## src/rtl/servo_pkg.sv

```systemverilog
// Shared types and helpers for the three-axis servo PWM driver.
package servo_pkg;

  typedef enum logic [1:0] {
    OFF   = 2'd0,
    RUN   = 2'd1,
    DRAIN = 2'd2
  } state_t;

  localparam int unsigned US_PER_S = 1_000_000;

  // Pulse width in microseconds for an 8-bit position; product kept at 32 bits
  function automatic logic [31:0] pulse_width(input logic [7:0]  pos,
                                              input int unsigned min_us,
                                              input int unsigned max_us);
    logic [31:0] span;
    logic [31:0] prod;
    span = max_us - min_us;
    prod = {24'd0, pos} * span;
    return min_us + (prod >> 8);
  endfunction

endpackage

```

## src/rtl/servo_channel.sv

```systemverilog
// One servo axis: slew-limited position register, pulse width and PWM compare.
module servo_channel
  import servo_pkg::*;
#(
  parameter int unsigned PULSE_MIN_US = 1000,
  parameter int unsigned PULSE_MAX_US = 2000,
  parameter int unsigned STEP         = 4,
  parameter int unsigned POS_RESET    = 128,
  parameter int unsigned US_W         = 15
) (
  input  logic            clk,
  input  logic            rst,
  input  logic [7:0]      target,
  input  logic            update,
  input  logic            active,
  input  logic [US_W-1:0] us_cnt,
  output logic            pwm,
  output logic [7:0]      pos
);

  localparam logic [7:0] POS_INIT = 8'(POS_RESET);
  localparam logic [8:0] STEP_LIM = (STEP > 255) ? 9'd255 : 9'(STEP);

  logic [8:0]  diff;
  logic [7:0]  pos_next;
  logic [31:0] width;
  logic [31:0] us_ext;

  // Next position: move toward target by at most STEP, never past it
  always_comb begin
    diff     = '0;
    pos_next = pos;
    if (STEP == 0) begin
      pos_next = target;
    end else if (target > pos) begin
      diff = {1'b0, target} - {1'b0, pos};
      if (diff > STEP_LIM) diff = STEP_LIM;
      pos_next = pos + diff[7:0];
    end else if (target < pos) begin
      diff = {1'b0, pos} - {1'b0, target};
      if (diff > STEP_LIM) diff = STEP_LIM;
      pos_next = pos - diff[7:0];
    end
  end

  // Position register, advanced only at a frame end while running
  always_ff @(posedge clk or posedge rst) begin
    if (rst) begin
      pos <= POS_INIT;
    end else if (update) begin
      pos <= pos_next;
    end
  end

  // Pulse width derived from the current position
  always_comb begin
    width  = pulse_width(pos, PULSE_MIN_US, PULSE_MAX_US);
    us_ext = 32'(us_cnt);
  end

  // Registered PWM output: high while the frame counter is below the width
  always_ff @(posedge clk or posedge rst) begin
    if (rst) begin
      pwm <= 1'b0;
    end else begin
      pwm <= active && (us_ext < width);
    end
  end

endmodule

```

## src/rtl/servo_pwm_driver.sv

```systemverilog
// Three-axis hobby-servo PWM driver: microsecond prescaler, frame counter,
// OFF/RUN/DRAIN sequencing and three slew-limited channels.
// Optional target clamping is built when SERVO_LIMIT_EN is defined.
module servo_pwm_driver
  import servo_pkg::*;
#(
  parameter int unsigned CLK_HZ       = 50_000_000,
  parameter int unsigned FRAME_US     = 20000,
  parameter int unsigned PULSE_MIN_US = 1000,
  parameter int unsigned PULSE_MAX_US = 2000,
  parameter int unsigned STEP         = 4,
  parameter int unsigned POS_RESET    = 128
`ifdef SERVO_LIMIT_EN
  ,
  parameter int unsigned POS_LO       = 16,
  parameter int unsigned POS_HI       = 240
`endif
) (
  input  logic       clk,
  input  logic       rst,
  input  logic       enable,
  input  logic [7:0] target_x,
  input  logic [7:0] target_y,
  input  logic [7:0] target_z,
  output logic       pwm_x,
  output logic       pwm_y,
  output logic       pwm_z,
  output logic [7:0] pos_x,
  output logic [7:0] pos_y,
  output logic [7:0] pos_z,
  output logic       frame_start,
  output logic       settled
);

  localparam int unsigned DIV   = CLK_HZ / US_PER_S;
  localparam int unsigned PRE_W = (DIV > 1) ? $clog2(DIV) : 1;
  localparam int unsigned US_W  = (FRAME_US > 1) ? $clog2(FRAME_US) : 1;
  localparam logic [PRE_W-1:0] PRE_LAST = PRE_W'(DIV - 1);
  localparam logic [US_W-1:0]  US_LAST  = US_W'(FRAME_US - 1);

  state_t           state;
  state_t           state_next;
  logic [PRE_W-1:0] presc;
  logic [US_W-1:0]  us_cnt;
  logic             tick;
  logic             frame_end;
  logic             update;
  logic             active;
  logic [7:0]       tgt_x;
  logic [7:0]       tgt_y;
  logic [7:0]       tgt_z;

`ifdef SERVO_LIMIT_EN
  localparam logic [7:0] LO = 8'(POS_LO);
  localparam logic [7:0] HI = 8'(POS_HI);

  function automatic logic [7:0] clamp_pos(input logic [7:0] t);
    if (t < LO)      return LO;
    else if (t > HI) return HI;
    else             return t;
  endfunction

  // Targets limited to the permitted travel before slewing
  always_comb begin
    tgt_x = clamp_pos(target_x);
    tgt_y = clamp_pos(target_y);
    tgt_z = clamp_pos(target_z);
  end
`else
  // Full travel range, targets used as given
  always_comb begin
    tgt_x = target_x;
    tgt_y = target_y;
    tgt_z = target_z;
  end
`endif

  // Microsecond tick and frame-end decode; with DIV==1 presc stays 0 so tick is constant
  always_comb begin
    active    = (state != OFF);
    tick      = (presc == PRE_LAST);
    frame_end = active && tick && (us_cnt == US_LAST);
    update    = frame_end && (state == RUN);
  end

  // Prescaler and frame counter: held at zero while OFF, free-running otherwise
  always_ff @(posedge clk or posedge rst) begin
    if (rst) begin
      presc  <= '0;
      us_cnt <= '0;
    end else if (state == OFF) begin
      presc  <= '0;
      us_cnt <= '0;
    end else begin
      presc <= tick ? '0 : presc + 1'b1;
      if (tick) begin
        us_cnt <= (us_cnt == US_LAST) ? '0 : us_cnt + 1'b1;
      end
    end
  end

  // State register
  always_ff @(posedge clk or posedge rst) begin
    if (rst) begin
      state <= OFF;
    end else begin
      state <= state_next;
    end
  end

  // Next state: DRAIN finishes the current frame unless enable returns
  always_comb begin
    state_next = state;
    unique case (state)
      OFF:     if (enable) state_next = RUN;
      RUN:     if (!enable) state_next = DRAIN;
      DRAIN: begin
        if (enable)         state_next = RUN;
        else if (frame_end) state_next = OFF;
      end
      default: state_next = OFF;
    endcase
  end

  // Frame marker and settle indication
  always_comb begin
    frame_start = frame_end;
    settled     = (pos_x == tgt_x) && (pos_y == tgt_y) && (pos_z == tgt_z);
  end

  servo_channel #(
    .PULSE_MIN_US (PULSE_MIN_US),
    .PULSE_MAX_US (PULSE_MAX_US),
    .STEP         (STEP),
    .POS_RESET    (POS_RESET),
    .US_W         (US_W)
  ) u_chan_x (
    .clk    (clk),
    .rst    (rst),
    .target (tgt_x),
    .update (update),
    .active (active),
    .us_cnt (us_cnt),
    .pwm    (pwm_x),
    .pos    (pos_x)
  );

  servo_channel #(
    .PULSE_MIN_US (PULSE_MIN_US),
    .PULSE_MAX_US (PULSE_MAX_US),
    .STEP         (STEP),
    .POS_RESET    (POS_RESET),
    .US_W         (US_W)
  ) u_chan_y (
    .clk    (clk),
    .rst    (rst),
    .target (tgt_y),
    .update (update),
    .active (active),
    .us_cnt (us_cnt),
    .pwm    (pwm_y),
    .pos    (pos_y)
  );

  servo_channel #(
    .PULSE_MIN_US (PULSE_MIN_US),
    .PULSE_MAX_US (PULSE_MAX_US),
    .STEP         (STEP),
    .POS_RESET    (POS_RESET),
    .US_W         (US_W)
  ) u_chan_z (
    .clk    (clk),
    .rst    (rst),
    .target (tgt_z),
    .update (update),
    .active (active),
    .us_cnt (us_cnt),
    .pwm    (pwm_z),
    .pos    (pos_z)
  );

endmodule

```

## config.mk

```make
export PLATFORM = asap7
export DESIGN_NAME = servo_pwm_driver
export DESIGN_NICKNAME = d
export VERILOG_FILES = /design/src/rtl/servo_pkg.sv /design/src/rtl/servo_channel.sv /design/src/rtl/servo_pwm_driver.sv
export SDC_FILE = /design/constraint.sdc
export NUM_CORES = 1
export LEC_CHECK = 0
export BUFFER_PORTS_ARGS = -buffer_cell BUFx3_ASAP7_75t_R
export CAP_MARGIN = 20
export CORE_MARGIN = 1
export CORE_UTILIZATION = 55
export CORNER = TC
export CTS_CLUSTER_DIAMETER = 50
export DETAILED_ROUTE_END_ITERATION = 6
export PLACE_DENSITY_LB_ADDON = 0.05
export SYNTH_ARGS = -nofsm -noshare
export SYNTH_HDL_FRONTEND = slang
export SYNTH_HIERARCHICAL = 1
export SYNTH_MINIMUM_KEEP_SIZE = 0
export SYNTH_SLANG_ARGS = --single-unit
```

## constraint.sdc

```tcl
# times in ps, capacitances in fF
create_clock -name clk -period 1280 [get_ports clk]
set_input_delay 256 -clock clk [delete_from_list [all_inputs] [get_ports clk]]
set_output_delay 256 -clock clk [all_outputs]
set_load 1 [all_outputs]
```

==> After elaboration in Yosys (flattened, before gate mapping) <==
Cells that the tools add are included.
{ "totals": {"ff_bits": 50, "word_cells": 103} }
{ "classes": {"add_sub_neg": 17, "mul": 3, "magnitude_cmp": 15, "n_eq_ne": 10, "n_mux": 31, "reduce_logical": 18} }
{ "op_table": {"columns": ["operator", "count"], "rows": [
  ["$mux 8", 21],
  ["$lt 15x32->1", 3],
  ["$gt 9x3->1 const B", 6],
  ["$sub 8x8->9", 6],
  ["$mul 8x7->15 const B", 3],
  ["$mux 15", 3],
  ["$add 10x10->11 const A", 3],
  ["$add 8x8->8", 3],
  ["$eq 8x8->1", 3],
  ["$gt 8x8->1", 3],
  ["$lt 8x8->1", 3],
  ["$sub 8x8->8", 3],
  ["$add 15x1->15 const B", 1],
  ["$eq 15x15->1 const B", 1],
  ["$mux 6", 2],
  ["$reduce_bool 2->1", 5],
  ["$logic_and 1x1->1", 8],
  ["$mux 2", 4],
  ["$add 6x1->6 const B", 1],
  ["$eq 6x6->1 const B", 1],
  ["$pmux 2 s3", 1],
  ["$reduce_and 2->1", 3],
  ["$ne 2x2->1 const B", 2],
  ["$ne 3x3->1 const B", 1],
  ["other kinds (4)", 4]
]} }

==> Logic depth before layout (Yosys ltp) <==
Gate-level depths: netlist of the first run.
{ "depth": {"depth_word": 8, "mapped_depth": 22, "mapped_depth_nobuf": 20} }

==> Hierarchy <==
The synthesis of the first run kept the hierarchy.
{ "by_module_without_submodules": {"columns": ["module", "n_inst", "cells_per_inst", "area_per_inst_um2", "seq_area_each_um2"], "rows": [
  ["servo_channel", 3, 418, 49.120, 3.412],
  ["servo_pwm_driver", 1, 168, 23.867, 8.719]
]} }

==> Worst setup path after synthesis of the first run <==
OpenSTA, ideal clock, no wires.
{ "synth_path": {"kind": "reg-to-reg", "start": "register u_chan_x.pos[4]", "end": "register u_chan_x.pwm", "arrival_time_ps": 844.5, "path_slack_ps": 408.9, "stages_incl_launch_ff": 19, "path_buffers": 1, "cell_sequence": "DFFASRHQNx1 -> BUFx2 -> INVx1 -> FAx1 -> INVx1 -> FAx1 -> FAx1 -> XOR2x1 -> XOR2x1 -> AND2x4 -> AND3x1 -> AO32x1 -> OR5x1 -> AND3x2 -> XOR2x2 -> XOR2x2 -> AO32x1 -> MAJx2 -> OAI22x1"} }
{ "synth_via": {"elab_chain_len": 4} }
{ "synth_rtl": {"columns": ["item", "line_no", "text"], "rows": [
  ["from (decl)", "servo_channel.sv:18", "output logic [7:0] pos"],
  ["from (signal assigned)", "servo_channel.sv:51", "pos <= pos_next;"],
  ["$mul 8x7->15", "servo_pkg.sv:19", "prod = {24'd0, pos} * span;"],
  ["$add 10x10->11", "servo_pkg.sv:20", "return min_us + (prod >> 8);"],
  ["$lt 15x32->1", "servo_channel.sv:66", "pwm <= active && (us_ext < width);"],
  ["$logic_and 1x1->1", "servo_channel.sv:66", null],
  ["to (signal assigned)", "servo_channel.sv:66", null],
  ["to (decl)", "servo_channel.sv:17", "output logic pwm,"]
]} }
Every way passes these cells.
A chain may end at the register's enable or synchronous reset.

==> Worst setup path after layout of the first run <==
{ "layout_path": {"start": "register u_chan_x.pos[2]", "end": "register u_chan_x.pwm"} }
Same word-level chain as after synthesis.

==> results.sh, run 1 <==
export IMPL_avgRoutedWirePerCell_um=2.208
export IMPL_fill_cells=1817
export IMPL_drv_slew=0
export IMPL_grt_pass1_vias=11580
export IMPL_placed_cells=1597
export IMPL_drt_total_wl_um=3544
export IMPL_critPathKind="reg2reg"
export IMPL_n_antenna_cell=0
export IMPL_cellPowerDensity_nw_per_um2=530.7
export IMPL_postRouteAntennaNets=0
export IMPL_leakage_nw=190.9
export IMPL_clk_pin_slew_worst_paths_ps=32
export IMPL_ys_warn_count=35
export IMPL_root_buffer="BUFx4"
export IMPL_cts_path_max_buffers=2
export IMPL_wl_m3_um=1864
export IMPL_fin_cells=1605
export IMPL_die_w_um=19.64
export IMPL_cp_cell_sequence="INVx2 > FAx1 > FAx1 > INVx1 > FAx1 > INVx1 > FAx1 > XOR2x2 > AND2x4 > AND3x1 > AO32x1 > OR5x1 > AND3x2 > XOR2x2 > XOR2x2 > AO32x1 > MAJx2 > OAI22x1"
export IMPL_cp_start_kind="register"
export IMPL_synth_area_per_cell_um2=0.1204
export IMPL_fin_crit_ps=1014
export IMPL_synthTopCellsByArea="DFFASRHQNx1, XNOR2x2, FAx1"
export IMPL_slew_headroom_pct=27.35
export IMPL_syn_cell_area_um2=171.2
export IMPL_ys_flop_type="DFFASRHQNx1"
export IMPL_finalCritPeriodShare_pct=79.19
export IMPL_hold_class="reg2reg"
export IMPL_whs_ps=75.00
export IMPL_drc=0
export IMPL_async_reset_ff_share_pct=100.0
export IMPL_vias=12857
export IMPL_final_util_pct=57.41
export IMPL_die_area_um2=385.9
export IMPL_ff_latch_area_um2=18.95
export IMPL_slowest_stage="DFFASRHQNx1"
export IMPL_ys_ff_latch=50
export IMPL_synthXorXnorAreaFrac_pct=18.08
export IMPL_tns_ps=0
export IMPL_cts_sinks=50
export IMPL_cp_required_ps=1324
export IMPL_route_m4_wl_um=219
export IMPL_grt_util_all_layers_pct=11.11
export IMPL_final_nets=1567
export IMPL_synth_compound_area_share_pct=22.51
export IMPL_ys_types=57
export IMPL_cts_hold_buf=0
export IMPL_synth_top_area_share_pct=11.07
export IMPL_globalplace_congestion=0.5609
export IMPL_fmax_mhz=986.6
export IMPL_setup_viol=0
export IMPL_hold_viol=0
export IMPL_clk_latency_ps=63
export IMPL_cp_max_fo=23
export IMPL_synth_most_common_cell="INVx1"
export IMPL_cts_buffers=5
export IMPL_row_count=65
export IMPL_synth_simple_area_share_pct=26.42
export IMPL_yosysSeqAreaShare_pct=11.07
export IMPL_synth_adder_area_share_pct=13.39
export IMPL_power_mw=0.09413
export IMPL_synth_common_cells="INVx1, XNOR2x2, AO21x1, XOR2x2, MAJx2"
export IMPL_ir_drop_mv=0.4105
export IMPL_via_per_inst=8.011
export IMPL_grt_max_degree=32
export IMPL_drt_iter0_drc=302
export IMPL_drv_cap=0
export IMPL_htree_num_levels=2
export IMPL_dp_hpwl_um=2788
export IMPL_synth_top_area_cell="DFFASRHQNx1"
export IMPL_cts_resized=0
export IMPL_path_common_cell="FAx1"
export IMPL_skew_ps=4.627
export IMPL_firstDrtPassIters=4
export IMPL_syn_inst=1422
export IMPL_tightest_slew_ps=232.5
export IMPL_grt_pass1_wl_um=5664
export IMPL_cp_top_family="adder cells"
export IMPL_die_y_um=19.64
export IMPL_post_cts_setup_buffers=0
export IMPL_arrival_ps=1058
export IMPL_overflow=0
export IMPL_rsz0062_at_grt="false"
export IMPL_wl_m2_um=1415
export IMPL_reg2reg_slack_ps=266
export IMPL_area_growth_pct=3.593
export IMPL_worstSetupEndpointType="register"
export IMPL_start_util_pct=55.42
export IMPL_multi_input_area_um2=137.7
export IMPL_drive_gt1_share_pct=41.49
export IMPL_top_level_ports=56
export IMPL_path_buf_inv=3
export IMPL_max_stage_delay_ps=140
export IMPL_cts_tree="built"
export IMPL_coreArea_um2=309.0
export IMPL_status="complete, no violations"
export IMPL_io_buffers=55
export IMPL_synth_comb_area_leader="simple AND/OR/NAND/NOR gates"
tightest hold or removal path: stages (launching register included):
cell and delay [ps]:
DFFASRHQNx1 67, NAND2x1 11, AND3x1 15
placed cells by master, fill, tap and decap left out, drive strengths merged:
master and count:
OA222 3, AO21 102, AOI211 6, DFFASRHQN 50, OR4 35, OAI21 21, OR5 19, AOI21 12
AND2 71, AOI221 1, BUF 71, OAI22 3, AND5 20, NOR2 52, AO32 18, AO22 7
XNOR2 106, OA221 3, TIEHI 50, NAND3 6, NOR3 4, XOR2 86, AO221 33, OA22 7
FA 66, OA21 61, AND4 20, AOI22 9, INV 180, OA211 32, OR2 56, OR3 59
AND3 53, NAND2 69, MAJ 72, OA31 12
through the flow:
step	cell area [um2]	worst slack [ps]
finish	177.4	266.4
global route	177.4	220.9
CTS	177.4	268.2
detailed placement	176.5	268.5
global placement	176.5	287.5
floorplan	173.2	408.9
sequential cells by signal (all words and copies together) (netlist names):
| signal | count |
|---|---|
| u_chan_z/pos | 8 |
| u_chan_x/pwm | 1 |
| presc | 6 |
| u_chan_y/pos | 8 |
| us_cnt | 15 |
| u_chan_z/pwm | 1 |
| u_chan_x/pos | 8 |
| u_chan_y/pwm | 1 |
| state | 2 |
power breakdown:
part	switching [mW]	internal, mW	total (mW)
combinational	0.0157	0.0175	0.0334
sequential	0.00155	0.0305	0.0321
clock	0.0173	0.0113	0.0287
per-layer routing:
layer | share of wire, % | track usage (%)
M2 | 40 | 26.84
M3 | 53 | 23.77
M4 | 6.2 | 1.501
M5 | 1.2 | 1.293
M6 | 0 | 0
M7 | 0 | 0
worst paths after layout:
check,cells after the start,startpoint,to
hold / removal,2,presc[4],presc[4]
setup / recovery,18,u_chan_x/pos[2],u_chan_x/pwm
max in group asynchronous,2,rst,us_cnt[10]
setup reg to reg,18,u_chan_x/pos[2],u_chan_x/pwm
hold reg to reg,2,presc[4],presc[4]
min in group asynchronous,2,rst,u_chan_y/pwm
cell families (layout without fill, tap and decap cells):
group | count (synthesis) | after routing
xor gates and xnor gates | 192 | 192
buffers and inverters | 244 | 251
DFF | 50 | 50
AOI/OAI and AO/OA | 330 | 330
and+or+nand+nor | 464 | 464
other | 4 | 50
adders and majority gates | 138 | 138
final cells by class:
class	count	share of cell area, %
tie cells	50	1.233
inverters	178	4.619
clock inverters	2	0.1069
flip-flops and latches	50	10.69
well taps	130	2.137
repair buffers	65	3.206
multi-input cells	1124	77.61
clock buffers	6	0.4028
No activity file was read; power rests on OpenSTA's default activity.
==> run 2, diff against run 1 <==
- clock period: 1280 -> 820 ps (I/O delays scaled with it)
==> results.sh, run 2 (synthesis gave the netlist of run 1 again) <==
export IMPL_power_switching_fraction_pct=39.02
export IMPL_finalCritPeriodShare_pct=96.66
export IMPL_io_buffers=55
export IMPL_cp_required_ps=866
export IMPL_hold_class="reg2reg"
export IMPL_cts_tree="built"
export IMPL_htree_num_levels=2
export IMPL_arrival_ps=839
export IMPL_globalplace_congestion=0.5673
export IMPL_final_common_cell="INVx1"
export IMPL_leakage_nw=203.8
export IMPL_postRouteAntennaNets=0
export IMPL_hold_viol=0
export IMPL_p_sw_mw=0.05706
export IMPL_slew_headroom_pct=38.96
export IMPL_row_count=65
export IMPL_avgRoutedWirePerCell_um=2.131
export IMPL_p_seq_share_pct=34.2
export IMPL_dp_hpwl_um=2800
export IMPL_coreArea_um2=309.0
export IMPL_p_comb_share_pct=35.4
export IMPL_fin_crit_ps=792.6
export IMPL_drt_total_wl_um=3541
export IMPL_clk_pin_slew_worst_paths_ps=34
export IMPL_r2r_start="u_chan_y/pos[5]"
export IMPL_reg2reg_slack_ps=27
export IMPL_rsz0062_at_grt="false"
export IMPL_cp_start_kind="register"
export IMPL_skew_ps=4.218
export IMPL_area_growth_pct=6.794
export IMPL_start_util_pct=55.42
export IMPL_die_area_um2=385.9
export IMPL_cts_path_max_buffers=2
export IMPL_placed_cells=1637
export IMPL_grt_pass1_wl_um=5664
export IMPL_cts_resized=0
export IMPL_drc=0
export IMPL_drt_iter0_drc=321
export IMPL_top_level_ports=56
export IMPL_dp_slack_ps=-25.07
export IMPL_drv_slew=0
export IMPL_vias=13051
export IMPL_tightest_slew_ps=195.3
export IMPL_root_buffer="BUFx4"
export IMPL_layout_common_cells="INVx1, BUFx3, XNOR2x2, AO21x1, XOR2x2"
export IMPL_cts_buffers=5
export IMPL_critPathKind="reg2reg"
export IMPL_fmax_mhz=1262
export IMPL_placed_area_um2=180.2
export IMPL_design_area_um2=182.9
export IMPL_drive_gt1_share_pct=44.06
export IMPL_n_antenna_cell=0
export IMPL_critical_path_endpoint="u_chan_y/pwm"
export IMPL_fin_ws_ps=27.35
export IMPL_die_w_um=19.64
export IMPL_tns_ps=0
export IMPL_crit_start="u_chan_y/pos[5]"
export IMPL_die_y_um=19.64
export IMPL_top_register="us_cnt"
export IMPL_grt_max_degree=32
export IMPL_r2r_end="u_chan_y/pwm"
export IMPL_grt_util_all_layers_pct=11.04
export IMPL_worstSetupEndpointType="register"
export IMPL_largest_register_ff_count=15
export IMPL_cp_max_fo=7
export IMPL_clockPowerShare_pct=30.3
export IMPL_overflow=0
export IMPL_cts_hold_buf=0
export IMPL_firstDrtPassIters=4
export IMPL_cellPowerDensity_nw_per_um2=799.8
export IMPL_ir_drop_mv=0.6262
export IMPL_drv_cap=0
export IMPL_clk_latency_ps=64
export IMPL_whs_ps=74.11
export IMPL_setup_viol=0
export IMPL_cts_sinks=50
export IMPL_status="complete, no violations"
export IMPL_grt_pass1_vias=11489
export IMPL_rr_worst_depth=18
export IMPL_via_per_inst=7.853
export IMPL_final_nets=1624
export IMPL_fin_cells=1662
export IMPL_internal_power_mw=0.08898
[run 2: cell type report]
class                      instances  area, um2
clock buffer                       5     0.5103
tap                              130      3.791
inverter                         178      8.325
timing repair buffer             122      10.91
fill                            1777      126.1
tie                               50      2.187
multi-input combinational       1124      137.6
sequential                        50      18.95
clock inverter                     3     0.5686
[run 2: power groups by stage]
stage	sequential (mW)	clock [mW]	combinational (mW)
floorplan	0.0512	0	0.0433
global placement	0.0518	0	0.0515
detailed placement	0.0518	0	0.0517
CTS	0.0501	0.0456	0.0518
global route	0.0502	0.0475	0.0540
finish	0.0501	0.0443	0.0518
[run 2: timing repair]
action / in CTS / in global routing
endpoints found under the setup margin: 3 / 3
setup buffers: 10 / 7
pin swaps: 7 / 4
hold endpoints to repair: 0 / 0
[run 2: layer usage]
metal | routed length (um) | GRT usage (%) | share of wire [%] | up-vias
M6 | 0 | 0 | 0 | 0
M4 | 233 | 1.542 | 6.6 | 46
M5 | 44 | 1.293 | 1.2 | 0
M7 | 0 | 0 | 0 | -
M2 | 1441 | 27.28 | 41 | 7452
M3 | 1822 | 23.04 | 51 | 563
M1 | - | - | - | 4990
[run 2: metrics by stage]
stage               util [%]  power (mW)
floorplan                  -     0.09441
global placement       58.34      0.1033
detailed placement     58.34      0.1035
CTS                    58.99      0.1475
global route           59.19      0.1517
finish                 59.19      0.1462
[run 2: worst min-delay path by stage]
| stage | depth (start not counted) | from | end | slack [ps] |
|---|---|---|---|---|
| after CTS | 1 | state[0] | us_cnt[4] | 74 |
| after detailed placement | 2 | us_cnt[14] | us_cnt[14] | 77 |
| final | 2 | us_cnt[14] | us_cnt[14] | 74 |
| after global routing | 1 | state[0] | us_cnt[4] | 76 |
| after global placement | 2 | presc[4] | presc[4] | 76 |
| after floorplan | 2 | state[1] | us_cnt[4] | 71 |
[run 2: worst max-delay path, stage by stage, from the launching register on]
cell         delay (ps)
DFFASRHQNx1          68
INVx1                22
FAx1                 76
INVx1                20
FAx1                 73
INVx1                20
FAx1                117
XOR2x2               50
XOR2x2               44
AND5x1               41
AOI21x1              10
OA31x2               30
OA221x2              41
AND3x2               24
XOR2x2               35
XOR2x2               27
AO32x1               30
MAJx2                30
OAI22x1              14
==> run 3, diff against run 2 <==
- REMOVE_ABC_BUFFERS: not set -> 1
==> results.sh, run 3 (synthesis gave the netlist of run 1 again) <==
export IMPL_fmax_mhz=1263
export IMPL_top_level_ports=56
export IMPL_skew_ps=5.651
export IMPL_p_seq_share_pct=34.4
export IMPL_power_mw=0.1458
export IMPL_firstDrtPassIters=5
export IMPL_die_y_um=19.64
export IMPL_arrival_ps=843
export IMPL_largest_register_ff_count=15
export IMPL_hp_start="us_cnt[14]"
export IMPL_cp_top_family="adder cells"
export IMPL_leakage_nw=206.0
export IMPL_avgRoutedWirePerCell_um=2.130
export IMPL_die_w_um=19.64
export IMPL_clk_latency_ps=66
export IMPL_r2r_end="u_chan_z/pwm"
export IMPL_cp_start_kind="register"
export IMPL_grt_max_degree=32
export IMPL_drv_cap=0
export IMPL_top_register="us_cnt"
export IMPL_internal_power_mw=0.08886
export IMPL_drt_total_wl_um=3564
export IMPL_drive_gt1_share_pct=44.07
export IMPL_die_area_um2=385.9
export IMPL_drv_slew=0
export IMPL_final_nets=1635
export IMPL_max_stage_delay_ps=80
export IMPL_fill_cells=1773
export IMPL_status="complete, no violations"
export IMPL_cts_path_max_buffers=2
export IMPL_layout_common_cells="INVx1, BUFx3, XNOR2x2, AO21x1, XOR2x2"
export IMPL_cts_buffers=5
export IMPL_cp_cell_sequence="INVx2 > FAx1 > FAx1 > INVx1 > FAx1 > INVx1 > FAx1 > BUFx3 > XOR2x2 > AND2x4 > AND3x1 > AO32x1 > OR5x1 > AND3x2 > XOR2x2 > XOR2x2 > AO32x1 > MAJx2 > OAI22x1"
export IMPL_root_buffer="BUFx4"
export IMPL_fin_crit_ps=791.9
export IMPL_cts_hold_buf=0
export IMPL_dp_hpwl_um=2823
export IMPL_overflow=0
export IMPL_coreArea_um2=309.0
export IMPL_p_sw_mw=0.05670
export IMPL_postRouteAntennaNets=0
export IMPL_slew_headroom_pct=39.20
export IMPL_hold_viol=0
export IMPL_grt_pass1_wl_um=5739
export IMPL_n_antenna_cell=0
export IMPL_via_per_inst=7.865
export IMPL_cellPowerDensity_nw_per_um2=793.8
export IMPL_ir_drop_mv=0.6238
export IMPL_cts_tree="built"
export IMPL_hold_class="reg2reg"
export IMPL_cts_resized=0
export IMPL_path_buf_inv=4
export IMPL_start_util_pct=55.42
export IMPL_cp_required_ps=871
export IMPL_grt_pass1_vias=11846
export IMPL_clk_pin_slew_worst_paths_ps=35
export IMPL_finalCritPeriodShare_pct=96.57
export IMPL_dp_slack_ps=-40.99
export IMPL_worstSetupEndpointType="register"
export IMPL_tns_ps=0
export IMPL_rr_worst_depth=19
export IMPL_cp_max_fo=5
export IMPL_ff_latch_area_um2=18.95
export IMPL_reg2reg_slack_ps=28
export IMPL_min_path_cells=2
export IMPL_clockPowerShare_pct=30.1
export IMPL_vias=13158
export IMPL_tightest_slew_ps=194.6
export IMPL_setup_viol=0
export IMPL_multi_input_area_um2=137.7
export IMPL_power_switching_fraction_pct=38.90
export IMPL_p_comb_share_pct=35.6
export IMPL_hold_path_endpoint="us_cnt[14]"
export IMPL_htree_num_levels=2
export IMPL_grt_util_all_layers_pct=11.25
export IMPL_r2r_start="u_chan_z/pos[1]"
export IMPL_globalplace_congestion=0.5565
export IMPL_drc=0
export IMPL_drt_iter0_drc=347
export IMPL_area_growth_pct=7.246
export IMPL_row_count=65
export IMPL_io_buffers=55
export IMPL_final_common_cell="INVx1"
export IMPL_critPathKind="reg2reg"
export IMPL_rsz0062_at_grt="true"
export IMPL_cts_sinks=50
export IMPL_fin_ws_ps=28.13
export IMPL_path_common_cell="FAx1"
export IMPL_slowest_stage="DFFASRHQNx1"
-- run 3: changes by cell type in the layout (fill, tap and decap cells not counted), moves of 2 or more --
cell / before / now
BUFx3: 118 / 127
INVx3: 6 / 0
INVx1: 159 / 162
XOR2x1: 3 / 6
XOR2x2: 83 / 80
BUFx6f: 4 / 6
INVx2: 10 / 13
-- run 3: worst reg2reg max path: cells and delay by family, from the launching register on --
family	cells	stage delay [ps]
xor+xnor	3	94
flops	1	80
fa+ha+maj	5	308
compound gates	3	76
buf+inv	4	87
simple gates	4	132
-- run 3: worst max-delay path by stage --
stage / slack (ps) / to / cells past startpoint / startpoint
final: 28 / u_chan_z/pwm / 19 / u_chan_z/pos[1]
after global routing: -4 / u_chan_z/pwm / 19 / u_chan_z/pos[1]
after CTS: 16 / u_chan_z/pwm / 19 / u_chan_z/pos[1]
after detailed placement: -41 / u_chan_z/pwm / 18 / u_chan_z/pos[1]
after global placement: -27 / u_chan_z/pwm / 18 / u_chan_z/pos[1]
after floorplan: -123 / u_chan_x/pwm / 18 / u_chan_x/pos[3]
-- run 3: timing repair --
| action | in CTS | in global routing |
|---|---|---|
| pin swaps | 6 | 6 |
| endpoints found under the setup margin | 3 | 3 |
| setup buffers | 12 | 12 |
-- run 3: stage by stage --
stage / hold WS, ps / instances / cell area, um2 / utilization (%)
after floorplan: 72.06 / 1402 / 167.0 / -
after global placement: 76.13 / 1641 / 180.7 / 58.48
after detailed placement: 76.13 / 1641 / 180.7 / 58.48
after CTS: 74.47 / 1661 / 182.6 / 59.10
after global routing: 76.95 / 1673 / 183.6 / 59.44
final: 73.92 / 1673 / 183.6 / 59.44
-- run 3: area by class of cell --
class | instances | area share (%)
repair buffers | 133 | 6.526
inverters | 178 | 4.462
multi-input cells | 1124 | 74.97
well taps | 130 | 2.064
clock buffers | 5 | 0.2779
clock inverters | 3 | 0.1906
flip-flops and latches | 50 | 10.32
tie cells | 50 | 1.191
-- run 3: power by group through the flow --
stage,Combinational [mW],Clock [mW],Sequential (mW)
after floorplan,0.0414,0,0.0514
after global placement,0.0515,0,0.0518
after detailed placement,0.0518,0,0.0518
after CTS,0.0519,0.0450,0.0501
after global routing,0.0542,0.0473,0.0502
final,0.0518,0.0438,0.0501
-- run 3: metal layers --
layer,vias up,global-route usage [%],wire length [um]
M4,52,1.765,232
M7,-,0,0
M1,5009,-,-
M6,0,0,0
M2,7522,26.79,1435
M5,0,1.728,55
M3,575,23.89,1840
